## config.mk

```make
export PLATFORM = asap7
export DESIGN_NAME = seq_divider
export DESIGN_NICKNAME = d
export VERILOG_FILES = /design/src/rtl/seq_divider.sv
export SDC_FILE = /design/constraint.sdc
export NUM_CORES = 1
export LEC_CHECK = 0
export BUFFER_PORTS_ARGS = -buffer_cell BUFx2_ASAP7_75t_R
export CORE_ASPECT_RATIO = 0.6
export CORE_MARGIN = 1.2
export CORE_UTILIZATION = 53
export CORNER = TC
export DETAILED_ROUTE_END_ITERATION = 16
export PLACE_DENSITY = 0.78
export SYNTH_ARGS = -nofsm -noshare
export SYNTH_HDL_FRONTEND = slang
export SYNTH_SLANG_ARGS = --single-unit
```

## constraint.sdc

```tcl
# times in ps, capacitances in fF
create_clock -name clk -period 480 [get_ports clk]
set_input_delay 24 -clock clk [delete_from_list [all_inputs] [get_ports clk]]
set_output_delay 24 -clock clk [all_outputs]
set_load 0.5 [all_outputs]
```

## src/rtl/seq_divider.sv

```systemverilog
// Unsigned restoring divider: one quotient bit per clock, WIDTH iterations per operation.
// Results are latched into the output registers only when an operation completes.
module seq_divider #(
    parameter int WIDTH = 16
) (
    input  logic             clk,
    input  logic             rst_n,
    input  logic             start,
    input  logic [WIDTH-1:0] dividend,
    input  logic [WIDTH-1:0] divisor,
    output logic             busy,
    output logic             done,
    output logic [WIDTH-1:0] quotient,
    output logic [WIDTH-1:0] remainder,
    output logic             div_by_zero
);

    localparam int CW = $clog2(WIDTH + 1);

    typedef enum logic [1:0] {
        S_IDLE = 2'd0,
        S_RUN  = 2'd1,
        S_DONE = 2'd2
    } state_t;

    state_t           r_state;
    state_t           w_state_nxt;
    logic [WIDTH-1:0] r_rem;
    logic [WIDTH-1:0] r_quo;
    logic [WIDTH-1:0] r_dsr;
    logic [CW-1:0]    r_cnt;
    logic             r_busy;
    logic             r_done;
    logic [WIDTH-1:0] r_quotient;
    logic [WIDTH-1:0] r_remainder;
    logic             r_dbz;

    logic             w_zero;
    logic             w_last;
    logic             w_ge;
    logic [WIDTH:0]   w_shift;
    logic [WIDTH-1:0] w_rem_nxt;
    logic [WIDTH-1:0] w_quo_nxt;

    assign w_zero  = (divisor == {WIDTH{1'b0}});
    assign w_last  = (r_cnt == CW'(1));
    // Shifted partial remainder carries one extra bit so the compare cannot overflow.
    assign w_shift = {r_rem, r_quo[WIDTH-1]};
    assign w_ge    = (w_shift >= {1'b0, r_dsr});

    // One restoring-division step.
    always_comb begin
        w_rem_nxt = w_shift[WIDTH-1:0];
        w_quo_nxt = {r_quo[WIDTH-2:0], 1'b0};
        if (w_ge) begin
            w_rem_nxt = WIDTH'(w_shift - {1'b0, r_dsr});
            w_quo_nxt = {r_quo[WIDTH-2:0], 1'b1};
        end else begin
            w_rem_nxt = w_shift[WIDTH-1:0];
            w_quo_nxt = {r_quo[WIDTH-2:0], 1'b0};
        end
    end

    // Next-state logic; DONE accepts start exactly like IDLE.
    always_comb begin
        w_state_nxt = r_state;
        case (r_state)
            S_IDLE, S_DONE: begin
                if (start) begin
                    w_state_nxt = w_zero ? S_DONE : S_RUN;
                end else begin
                    w_state_nxt = S_IDLE;
                end
            end
            S_RUN: begin
                if (w_last) begin
                    w_state_nxt = S_DONE;
                end else begin
                    w_state_nxt = S_RUN;
                end
            end
            default: w_state_nxt = S_IDLE;
        endcase
    end

    // State register with registered status flags decoded from the next state.
    always_ff @(posedge clk) begin
        if (!rst_n) begin
            r_state <= S_IDLE;
            r_busy  <= 1'b0;
            r_done  <= 1'b0;
        end else begin
            r_state <= w_state_nxt;
            r_busy  <= (w_state_nxt == S_RUN);
            r_done  <= (w_state_nxt == S_DONE);
        end
    end

    // Operand capture, iteration datapath and result registers.
    always_ff @(posedge clk) begin
        if (!rst_n) begin
            r_rem       <= {WIDTH{1'b0}};
            r_quo       <= {WIDTH{1'b0}};
            r_dsr       <= {WIDTH{1'b0}};
            r_cnt       <= {CW{1'b0}};
            r_quotient  <= {WIDTH{1'b0}};
            r_remainder <= {WIDTH{1'b0}};
            r_dbz       <= 1'b0;
        end else begin
            case (r_state)
                S_IDLE, S_DONE: begin
                    if (start && w_zero) begin
                        r_quotient  <= {WIDTH{1'b1}};
                        r_remainder <= dividend;
                        r_dbz       <= 1'b1;
                    end else if (start) begin
                        r_quo <= dividend;
                        r_dsr <= divisor;
                        r_rem <= {WIDTH{1'b0}};
                        r_cnt <= CW'(WIDTH);
                    end else begin
                        r_cnt <= r_cnt;
                    end
                end
                S_RUN: begin
                    r_rem <= w_rem_nxt;
                    r_quo <= w_quo_nxt;
                    r_cnt <= r_cnt - CW'(1);
                    if (w_last) begin
                        r_quotient  <= w_quo_nxt;
                        r_remainder <= w_rem_nxt;
                        r_dbz       <= 1'b0;
                    end else begin
                        r_dbz <= r_dbz;
                    end
                end
                default: begin
                    r_cnt <= {CW{1'b0}};
                end
            endcase
        end
    end

    assign busy        = r_busy;
    assign done        = r_done;
    assign quotient    = r_quotient;
    assign remainder   = r_remainder;
    assign div_by_zero = r_dbz;

endmodule
```

==> flow_summary_export.csv, run 1 <==
group,metric,value,unit
drt,dr.pass1.iters,4,
cts,htree_levels,3,
cts,cts_post_setup_buffers_inserted,0,
yosys,synthSimpleGateAreaFrac,15.0,%
finish,final_layout_size_suffix_gt1_share,41.7,%
yosys,postSynthRegisterBits,88,
floorplan,rows,33,
global_routing,gr_layer_usage_m2,24.7,%
placed_design,dpl.hpwl,1170,µm
job,drv_cap,0,
floorplan,die_height,11.5,µm
timing,part_of_the_cycle_the_worst_path_needs,87.9,%
setup_path,cp_max_fo,12,
finish,utilization_after_layout,61.6,%
setup_path,critical_path_required,533,ps
setup_path,critical_path_class,"flop to flop",
timing,fmaxAchievable,2.37,GHz
setup_path,regToRegSetupSlack,58,ps
global_routing,gr-max-usage-layer,"M2",
timing,max_slew.worst_pin.slew,141,ps
global_routing,grt_pass1_vias,5075,
finish,antenna-diode-count,0,
placed_design,gp_routability_congestion,0.567,
setup_path,cp-start-kind,"flop",
global_routing,globalRoutem4Util,2.94,%
timing,postLayoutSetupSlackWorst,58.0,ps
floorplan,die-area,202,µm²
drt,postRouteAntennaNets,0,
pwr,leakagePower,76.3,nW
setup_path,cpLargestDelayFamily,"compound AO/OA/AOI/OAI gates",
yosys,synth_top_cells_by_area,"DFFHQNx1_ASAP7_75t_R (35%), OA211x2_ASAP7_75t_R (9.2%), AO21x1_ASAP7_75t_R (6.3%)",
floorplan,die_w,17.6,µm
finish,final_design_area_no_fill,83.0,µm²
yosys,synthDistinctLibCells,39,
cts,tritoncts.num_buffers,9,
placed_design,portBuffers,69,
floorplan,floorplan.initialDensity,54.4,%
timing,final_hold_viol_count,0,
setup_path,critical_path.endpoint_type,"flop",
yosys,synth_compound_area_share,32.4,%
drt,post-route-drc-count,0,
status,run_status,"finished, final reports clean",
timing,final.min_clock_period,422,ps
yosys,synth-adder-area-share,1.89,%
setup_path,worst_r2r_endpoint,"remainder[14]",
cts,clk_pin_slew_worst_paths,30,ps
setup_path,timing.reg2reg.worst_path_depth,10,
floorplan,fp.coreArea,135,µm²
timing,timing.max_slew.rel_slack,55.8,%
drt,wl_per_cell,2.22,µm
global_routing,grt_start_max_net_pins,56,
drt,finalWirelength,1610,µm
global_routing,grt_use_total,9.58,%
floorplan,boundary_pin_count,70,
drt,vias_per_cell,7.86,
yosys,dominant_combinational_cell_family_by_area_after_synthesis,"compound AO/OA/AOI/OAI gates",
setup_path,critical_path.cell_chain,"INVx2 -> AND2x4 -> MAJx2 -> AO21x1 -> AO21x1 -> OA211x2 -> NOR2x1 -> NOR2x1 -> OA211x2 -> AOI211x1",
setup_path,critical_path.reg2reg.startpoint,"r_rem[2]",
yosys,part_of_the_yosys_area_used_for_sequential_elements,35.0,%
setup_path,timing.critical_path.slowest_stage_cell,"DFFHQNx1_ASAP7_75t_R",
placed_design,placement.setup.worst_slack,65.7,ps
cts,clockRootBuffer,"BUFx4_ASAP7_75t_R",
setup_path,critical_path.startpoint,"r_rem[2]",
min_path,hold_crit_path_type,"input pin to flop",
timing,clock-skew-final,5.98,ps
yosys,syn_area,73.3,µm²
timing,drv_slew,0,
finish,area.growth.synth_to_final,13.2,%
timing,setup-violations-final,0,
placed_design,placed_cell_area,78.3,µm²
drt,first_iter_violations,203,
yosys,synthesis.yosys.warnings,1,
setup_path,worst_setup_path_endpoint,"remainder[14]",
global_routing,grt_util_m3,17.4,%
setup_path,cp_data_arrival_time,475,ps
cts,clkLatencyLatePin,68,ps
timing,unrepaired_setup_endpoints_after_global_routing,"false",
yosys,post_synth.cell_area_avg,0.128,µm²
cts,cts_tree,"built",
yosys,synth_area_leader_cell,"DFFHQNx1_ASAP7_75t_R",
drt,detailroute.via_count,5682,
pwr,powerDensity,7260,nW/µm²
cts,cts_hold_buffers,18,
yosys,synth_xor_xnor_area_share,6.60,%
yosys,synthFlopType,"DFFHQNx1_ASAP7_75t_R",
yosys,synth_largest_type_area_fraction,35.0,%
finish,finalNonFillerCells,723,
cts,post_cts.resized_instances,0,
yosys,synthesis.instances,573,
yosys,synthesis.nets,609,
setup_path,crit_buf_inv,1,
cts,clock_sinks,88,
global_routing,global_route_wire_length_before_repair,2520,µm
pwr,ir_worst_vdd,1.92,mV
cts,clk_path_buf_depth,2,
finish,finalNetCount,688,
setup_path,worst-path-stages,10,
placed_design,cell_count_after_placement,680,
global_routing,grt-ovfl-total,0,
timing,setup-tns-final,0,ps
yosys,synthArstFlopShare,0,%
setup_path,crit_path_max_incr_delay,80,ps
-- report_power, final --
part / switching (W) / internal (W)
Clock: 0.0000855 / 0.0000814
Combinational: 0.0000890 / 0.0000934
Sequential: 0.0000162 / 0.000236
-- worst reg2reg max path, stage by stage, from the launching register on --
cell and delay (ps):
DFFHQNx1_ASAP7_75t_R 80, INVx2_ASAP7_75t_R 17, AND2x4_ASAP7_75t_R 23, MAJx2_ASAP7_75t_R 28, AO21x1_ASAP7_75t_R 25, AO21x1_ASAP7_75t_R 24, OA211x2_ASAP7_75t_R 51, NOR2x1_ASAP7_75t_R 65
NOR2x1_ASAP7_75t_R 41, OA211x2_ASAP7_75t_R 39, AOI211x1_ASAP7_75t_R 15
-- synthesized netlist by cell type, types with 10 or more instances --
library cell,count
AO21x1_ASAP7_75t_R,53
BUFx2_ASAP7_75t_R,30
NAND2x1_ASAP7_75t_R,36
OA21x2_ASAP7_75t_R,21
OR3x1_ASAP7_75t_R,13
INVx1_ASAP7_75t_R,75
XNOR2x1_ASAP7_75t_R,13
NOR2x1_ASAP7_75t_R,12
DFFHQNx1_ASAP7_75t_R,88
OA211x2_ASAP7_75t_R,58
AND3x1_ASAP7_75t_R,14
OAI21x1_ASAP7_75t_R,10
AOI211x1_ASAP7_75t_R,16
AO221x1_ASAP7_75t_R,16
AND2x2_ASAP7_75t_R,29
XNOR2x2_ASAP7_75t_R,13
-- cell families after synthesis --
kind of cell               after synthesis
and+or+nand+nor                        122
DFF                                     88
buffers and inverters                  121
AOI/OAI and AO/OA                      203
xor gates and xnor gates                29
adders and majority gates               10
-- sequential cells by signal, summed over array words and instances, names as in the netlist --
signal / count
div_by_zero: 1
quotient: 16
r_cnt: 5
r_dsr: 16
r_quo: 16
r_rem: 16
r_state: 2
remainder: 16
-- layout by cell type, fill, tap and decap left out, drive strengths merged, types with 4 or more instances in the layout --
master,count
BUF,116
DFFHQN,88
INV,87
OA211,58
AO21,54
NAND2,36
AND2,30
XNOR2,26
OA21,21
AO221,16
AOI211,16
AND3,14
OR3,13
NOR2,12
OAI21,10
MAJ,9
AOI21,9
AO32,9
OR2,6
AND4,4
OR4,4
-- metal layers --
layer	part of all wire, %	wire length, µm
M7	0	0
M6	0	0
M5	2.8	45
M4	14	219
M3	44	714
M2	39	629
-- per-stage QoR --
step / hold slack (ps) / power [W]
floorplan: 37.4 / 0.000416
global placement: 59.1 / 0.000437
detailed placement: 58.8 / 0.000439
CTS: 0.272 / 0.000600
global route: 0.0319 / 0.000618
finish: 0.309 / 0.000602
-- final cells by class --
class                      count  area, µm²
clock inverter                 5      0.889
multi-input combinational    364       41.0
inverter                      84       3.82
tap                           66       1.92
fill                         671       51.8
sequential                    88       25.7
timing repair buffer         105       7.90
clock buffer                  11       1.79
-- worst min-delay path by stage --
stage | slack, ps | depth (start not counted) | end | from
2_1_floorplan | 37 | 2 | remainder[13] | dividend[13]
3_3_place_gp | 59 | 1 | div_by_zero | div_by_zero
3_5_place_dp | 59 | 1 | div_by_zero | div_by_zero
4_1_cts | 0.3 | 4 | r_quo[8] | dividend[8]
5_1_grt | 0.03 | 4 | r_quo[6] | dividend[6]
6_report | 0.3 | 4 | r_quo[6] | dividend[6]
Power figures use the tool's default switching activity.
==> run 2: changes to the inputs <==
--- a/config.mk
+++ b/config.mk
@@ -5,6 +5,7 @@
 export SDC_FILE = /design/constraint.sdc
 export NUM_CORES = 1
 export LEC_CHECK = 0
+export ABC_AREA = 1
 export BUFFER_PORTS_ARGS = -buffer_cell BUFx2_ASAP7_75t_R
 export CORE_ASPECT_RATIO = 0.6
 export CORE_MARGIN = 1.2
==> flow_summary_export.csv, run 2 <==
group,metric,value,unit
pwr,powerDensity,7640,nW/µm²
cts,htree_levels,3,
timing,clock-skew-final,5.71,ps
placed_design,dpl.hpwl,1240,µm
finish,final_cell_mix,"BUFx2_ASAP7_75t_R (103), DFFHQNx1_ASAP7_75t_R (88), INVx1_ASAP7_75t_R (85)",
finish,utilization_after_layout,60.6,%
global_routing,global_route_wire_length_before_repair,2650,µm
floorplan,rows,35,
cts,clkLatencyLatePin,68,ps
global_routing,grt_pass1_vias,5519,
pwr,clock_network_fraction_of_design_power,19.3,%
floorplan,boundary_pin_count,70,
timing,fmaxAchievable,2.58,GHz
pwr,leakagePower,77.3,nW
timing,setup-tns-final,0,ps
timing,part_of_the_cycle_the_worst_path_needs,80.6,%
timing,setup-violations-final,0,
placed_design,portBuffers,69,
timing,final_hold_viol_count,0,
drt,post-route-drc-count,0,
yosys,synth_largest_type_area_fraction,31.0,%
finish,final_common_cell,"BUFx2_ASAP7_75t_R",
yosys,synth_area_leader_cell,"DFFHQNx1_ASAP7_75t_R",
pwr,ir_worst_vdd,2.73,mV
cts,cts_tree,"built",
placed_design,gp_routability_congestion,0.554,
timing,max_slew.worst_pin.slew,272,ps
cts,clk_pin_slew_worst_paths,31,ps
setup_path,cp-start-kind,"flop",
drt,finalWirelength,1620,µm
cts,tritoncts.num_buffers,9,
status,run_status,"finished, final reports clean",
finish,filler_cell_count,778,
yosys,synthArstFlopShare,0,%
setup_path,cp_data_arrival_time,445,ps
timing,worst_hold_slack,4.02,ps
yosys,part_of_the_yosys_area_used_for_sequential_elements,31.0,%
cts,clk_path_buf_depth,2,
timing,final.min_clock_period,387,ps
floorplan,die-area,224,µm²
floorplan,floorplan.initialDensity,54.5,%
floorplan,fp.coreArea,152,µm²
pwr,share_seq_of_total_power,37.7,%
pwr,internal_pwr_total,0.000410,W
finish,final_layout_size_suffix_gt1_share,34.4,%
global_routing,grt_start_max_net_pins,57,
finish,antenna-diode-count,0,
yosys,synthDistinctLibCells,33,
yosys,postSynthRegisterBits,88,
yosys,yosys-top-cells-count,"DFFHQNx1_ASAP7_75t_R (88), INVx1_ASAP7_75t_R (85), NAND2x1_ASAP7_75t_R (81), AOI21x1_ASAP7_75t_R (72), OAI21x1_ASAP7_75t_R (62)",
pwr,netSwitchingFraction,41.6,%
yosys,synthesis.instances,671,
pwr,pwr-share-comb,43.0,%
yosys,synthesis.nets,707,
setup_path,cp_max_fo,11,
timing,timing.max_slew.rel_slack,14.9,%
finish,area.growth.synth_to_final,11.0,%
timing,unrepaired_setup_endpoints_after_global_routing,"false",
placed_design,cell_count_after_placement,781,
drt,first_iter_violations,101,
cts,clock_sinks,88,
yosys,synthesis.yosys.warnings,1,
yosys,synthFlopType,"DFFHQNx1_ASAP7_75t_R",
drt,dr.pass1.iters,5,
floorplan,die_height,12.1,µm
drt,detailroute.via_count,5928,
global_routing,grt_use_total,8.91,%
yosys,syn_area,82.7,µm²
pwr,net-switching-power,0.000292,W
setup_path,critical_path.endpoint_type,"flop",
global_routing,grt-ovfl-total,0,
drt,vias_per_cell,7.13,
yosys,top_count_cell_post_synth,"DFFHQNx1_ASAP7_75t_R",
finish,finalNonFillerCells,831,
setup_path,critical_path_required,538,ps
yosys,synth_top_cells_by_area,"DFFHQNx1_ASAP7_75t_R (31%), AOI21x1_ASAP7_75t_R (10%), OAI21x1_ASAP7_75t_R (8.7%)",
drt,wl_per_cell,1.95,µm
min_path,hold_crit_path_type,"input pin to flop",
job,drv_cap,0,
setup_path,critical_path_class,"flop to flop",
floorplan,die_w,18.5,µm
drt,postRouteAntennaNets,0,
timing,drv_slew,0,
cts,clockRootBuffer,"BUFx4_ASAP7_75t_R",
yosys,post_synth.cell_area_avg,0.123,µm²
finish,finalNetCount,792,
## run 2: worst max-delay path, cell delays in order (launching register included)
cell and delay, ps:
DFFHQNx1_ASAP7_75t_R 87, NAND2x1_ASAP7_75t_R 41, OAI21x1_ASAP7_75t_R 27, OAI21x1_ASAP7_75t_R 28, AOI21x1_ASAP7_75t_R 19, OAI21x1_ASAP7_75t_R 70
BUFx6f_ASAP7_75t_R 49, NOR3x1_ASAP7_75t_R 18, NOR2x1_ASAP7_75t_R 23, AOI21x1_ASAP7_75t_R 12
## run 2: cell families after synthesis
logic type | count (synthesis) | share of synthesized area, %
and+or+nand+nor | 196 | 22.9
AOI/OAI and AO/OA | 229 | 30.9
DFF | 88 | 31.0
adders and majority gates | 1 | 0.247
buffers and inverters | 126 | 8.89
xor gates and xnor gates | 31 | 6.05
## run 2: power by group through the flow
stage               combinational (W)  sequential [W]  clock, W
global placement             0.000291        0.000274         0
global route                 0.000315        0.000266  0.000143
finish                       0.000301        0.000264  0.000136
CTS                          0.000300        0.000265  0.000137
detailed placement           0.000295        0.000274         0
floorplan                    0.000276        0.000268         0
## run 2: metrics by stage
step	worst slack, ps	cell area, µm²	total power [W]
finish	92.9	91.8	0.000701
global route	79.3	91.8	0.000725
CTS	94.1	91.6	0.000702
detailed placement	104	87.2	0.000569
global placement	112	87.2	0.000565
floorplan	157	82.7	0.000544
## run 2: layer usage
layer	vias to the layer above	GRT usage (%)	wire length (µm)
M1	2346	-	-
M2	3215	22.5	689
M3	309	16.1	723
M4	58	2.69	148
M5	0	2.34	56
M6	0	0	0
M7	-	0	0
## run 2: path summary, 6_finish.rpt
| kind | startpoint | to | slack [ps] | depth (start not counted) |
|---|---|---|---|---|
| max reg2reg | r_rem[1] | r_rem[10] | 93 | 9 |
| min | divisor[5] | r_dsr[5] | 4 | 3 |
| max | r_rem[1] | r_rem[10] | 93 | 9 |
| min reg2reg | r_quo[14] | r_quo[14] | 53 | 1 |
## run 2: final cells by class
class                   count  area (µm²)  share of cell area, %
clock buffers              10        1.12                   1.22
clock inverters             6        1.02                   1.11
inverters                  89        3.95                   4.31
multi-input cells         457        49.7                   54.1
flip-flops and latches     88        25.7                   28.0
well taps                  70        2.04                   2.22
repair buffers            111        8.33                   9.07
## run 2: repair_timing
action	in CTS	in global routing
endpoints found under the setup margin	0	0
gates resized for setup	0	0
hold buffers	31	3
setup buffers	0	0
endpoints found under the hold margin	31	3
==> run 3: changes to the inputs <==
--- a/config.mk
+++ b/config.mk
@@ -5,7 +5,7 @@
 export SDC_FILE = /design/constraint.sdc
 export NUM_CORES = 1
 export LEC_CHECK = 0
-export ABC_AREA = 1
+export ABC_AREA = 0
 export BUFFER_PORTS_ARGS = -buffer_cell BUFx2_ASAP7_75t_R
 export CORE_ASPECT_RATIO = 0.6
 export CORE_MARGIN = 1.2
==> constraint.sdc (replaced) <==
# times in ps, capacitances in fF
create_clock -name clk -period 390 [get_ports clk]
set_input_delay 19.5 -clock clk [delete_from_list [all_inputs] [get_ports clk]]
set_output_delay 19.5 -clock clk [all_outputs]
set_load 0.5 [all_outputs]
==> flow_summary_export.csv, run 3 (synthesis results as in run 1) <==
group,metric,value,unit
status,run_status,"finished with violations",
status,violations,"setup timing",
placed_design,dpl.hpwl,1210,µm
timing,part_of_the_cycle_the_worst_path_needs,100,%
cts,clk_pin_slew_worst_paths,29,ps
timing,setup-violations-final,1,
drt,detailroute.via_count,5912,
floorplan,fp.coreArea,135,µm²
setup_path,regToRegSetupSlack,-0.1,ps
floorplan,die_w,17.6,µm
timing,clock-skew-final,5.72,ps
timing,postLayoutSetupSlackWorst,-0.147,ps
drt,finalWirelength,1650,µm
drt,wl_per_cell,2.12,µm
timing,timing.max_slew.rel_slack,46.7,%
setup_path,critical_path_class,"flop to flop",
timing,max_slew.worst_pin.slew,171,ps
floorplan,floorplan.initialDensity,54.4,%
drt,first_iter_violations,159,
cts,tritoncts.num_buffers,9,
drt,post-route-drc-count,0,
min_path,min_to,"remainder[0]",
placed_design,portBuffers,69,
cts,cts_tree,"built",
min_path,worstHoldStart,"dividend[0]",
timing,drv_slew,0,
min_path,holdPathStages,3,
setup_path,cp_max_fo,3,
finish,finalNetCount,743,
global_routing,grt-ovfl-total,0,
drt,m3RoutedLength,735,µm
pwr,ir_worst_vdd,3.02,mV
cts,clock_sinks,88,
cts,clk_path_buf_depth,2,
drt,vias_per_cell,7.60,
setup_path,crit_path_max_incr_delay,58,ps
setup_path,timing.critical_path.slowest_stage_cell,"DFFHQNx1_ASAP7_75t_R",
timing,setup-tns-final,-0.147,ps
timing,unrepaired_setup_endpoints_after_global_routing,"true",
setup_path,worst_r2r_endpoint,"remainder[12]",
timing,final_hold_viol_count,0,
timing,fmaxAchievable,2.56,GHz
placed_design,placement.setup.worst_slack,5.37,ps
finish,final_cell_mix,"BUFx2_ASAP7_75t_R (117), DFFHQNx1_ASAP7_75t_R (88), INVx1_ASAP7_75t_R (75)",
cts,htree_levels,3,
finish,area.growth.synth_to_final,19.3,%
global_routing,grt_start_max_net_pins,56,
floorplan,die-area,202,µm²
drt,postRouteAntennaNets,0,
setup_path,timing.reg2reg.worst_path_depth,13,
setup_path,critical_path_required,452,ps
setup_path,critical_path.reg2reg.startpoint,"r_dsr[0]",
global_routing,global_route_wire_length_before_repair,2610,µm
setup_path,critical_path.endpoint_type,"flop",
finish,final_layout_size_suffix_gt1_share,46.3,%
cts,clockRootBuffer,"BUFx4_ASAP7_75t_R",
setup_path,cp-start-kind,"flop",
drt,wl_m2,669,µm
floorplan,rows,33,
pwr,leakagePower,83.8,nW
drt,m4_length,197,µm
drt,dr.pass1.iters,4,
global_routing,grt_use_total,9.82,%
cts,clkLatencyLatePin,67,ps
floorplan,boundary_pin_count,70,
finish,final_common_cell,"BUFx2_ASAP7_75t_R",
setup_path,critical_path.cell_chain,"INVx1 -> AND2x2 -> FAx1 -> AO21x1 -> AO221x1 -> NAND2x1 -> BUFx6f -> OA211x2 -> XNOR2x2 -> OA21x2 -> XNOR2x1 -> AO21x1 -> OA211x2",
placed_design,gp_routability_congestion,0.569,
global_routing,grt_pass1_vias,5317,
timing,final.min_clock_period,390,ps
pwr,powerDensity,8980,nW/µm²
min_path,hold_crit_path_type,"input pin to flop",
floorplan,die_height,11.5,µm
job,drv_cap,0,
finish,antenna-diode-count,0,
setup_path,cp_data_arrival_time,453,ps
[run 3: final cells by class]
type	count	area [µm²]
Fill cell	689	47.3
Multi-Input combinational cell	364	41.0
Sequential cell	88	25.7
Timing Repair Buffer	160	12.4
Inverter	84	3.82
Clock buffer	13	2.35
Tap cell	66	1.92
Clock inverter	3	0.262
[run 3: worst max path at each step]
stage	endpoint	start	slack [ps]	cells past startpoint
after floorplan	remainder[14]	r_dsr[0]	-2	12
after global placement	remainder[14]	r_dsr[0]	12	12
after detailed placement	remainder[10]	r_dsr[0]	5	13
after CTS	remainder[14]	r_dsr[0]	-2	12
after global routing	remainder[12]	r_dsr[0]	-10	13
final	remainder[12]	r_dsr[0]	-0.1	13
[run 3: where the power goes]
group,internal (W),switching (W)
Sequential,0.000291,0.0000165
Combinational,0.000132,0.000119
Clock,0.000127,0.000100
Total,0.000550,0.000235
[run 3: per-stage QoR]
step                area [µm²]  util, %  instances  hold WS [ps]  total power (W)
floorplan                 73.3        -        573          32.9         0.000512
detailed placement        80.5     59.8        705          55.9         0.000552
global placement          80.5     59.8        705          55.2         0.000550
global route              87.5     64.9        778         0.977         0.000806
finish                    87.5     64.9        778          2.68         0.000785
CTS                       86.1     63.9        761         0.159         0.000777
[run 3: layer usage]
layer	global-route usage, %	up-vias	part of all wire (%)
M4	2.73	52	12
M5	2.10	0	2.6
M6	0	0	0
M3	17.6	421	45
M1	-	2247	-
M2	25.7	3192	41
M7	0	-	0
[run 3: worst max-delay path, delay by kind of cell (launching register included)]
family	cells	cell delay (ps)
AOI/OAI and AO/OA	6	162
DFF	1	58
xor gates and xnor gates	2	57
and+or+nand+nor	2	48
buffers and inverters	2	40
adders and majority gates	1	20
[run 3: what timing repair did]
action,CTS,global route
endpoints found under the hold margin,33,10
endpoints found under the setup margin,1,10
gates cloned,0,0
setup buffers,2,7
hold buffers,38,10
pin swaps,8,11
resized for setup,0,1
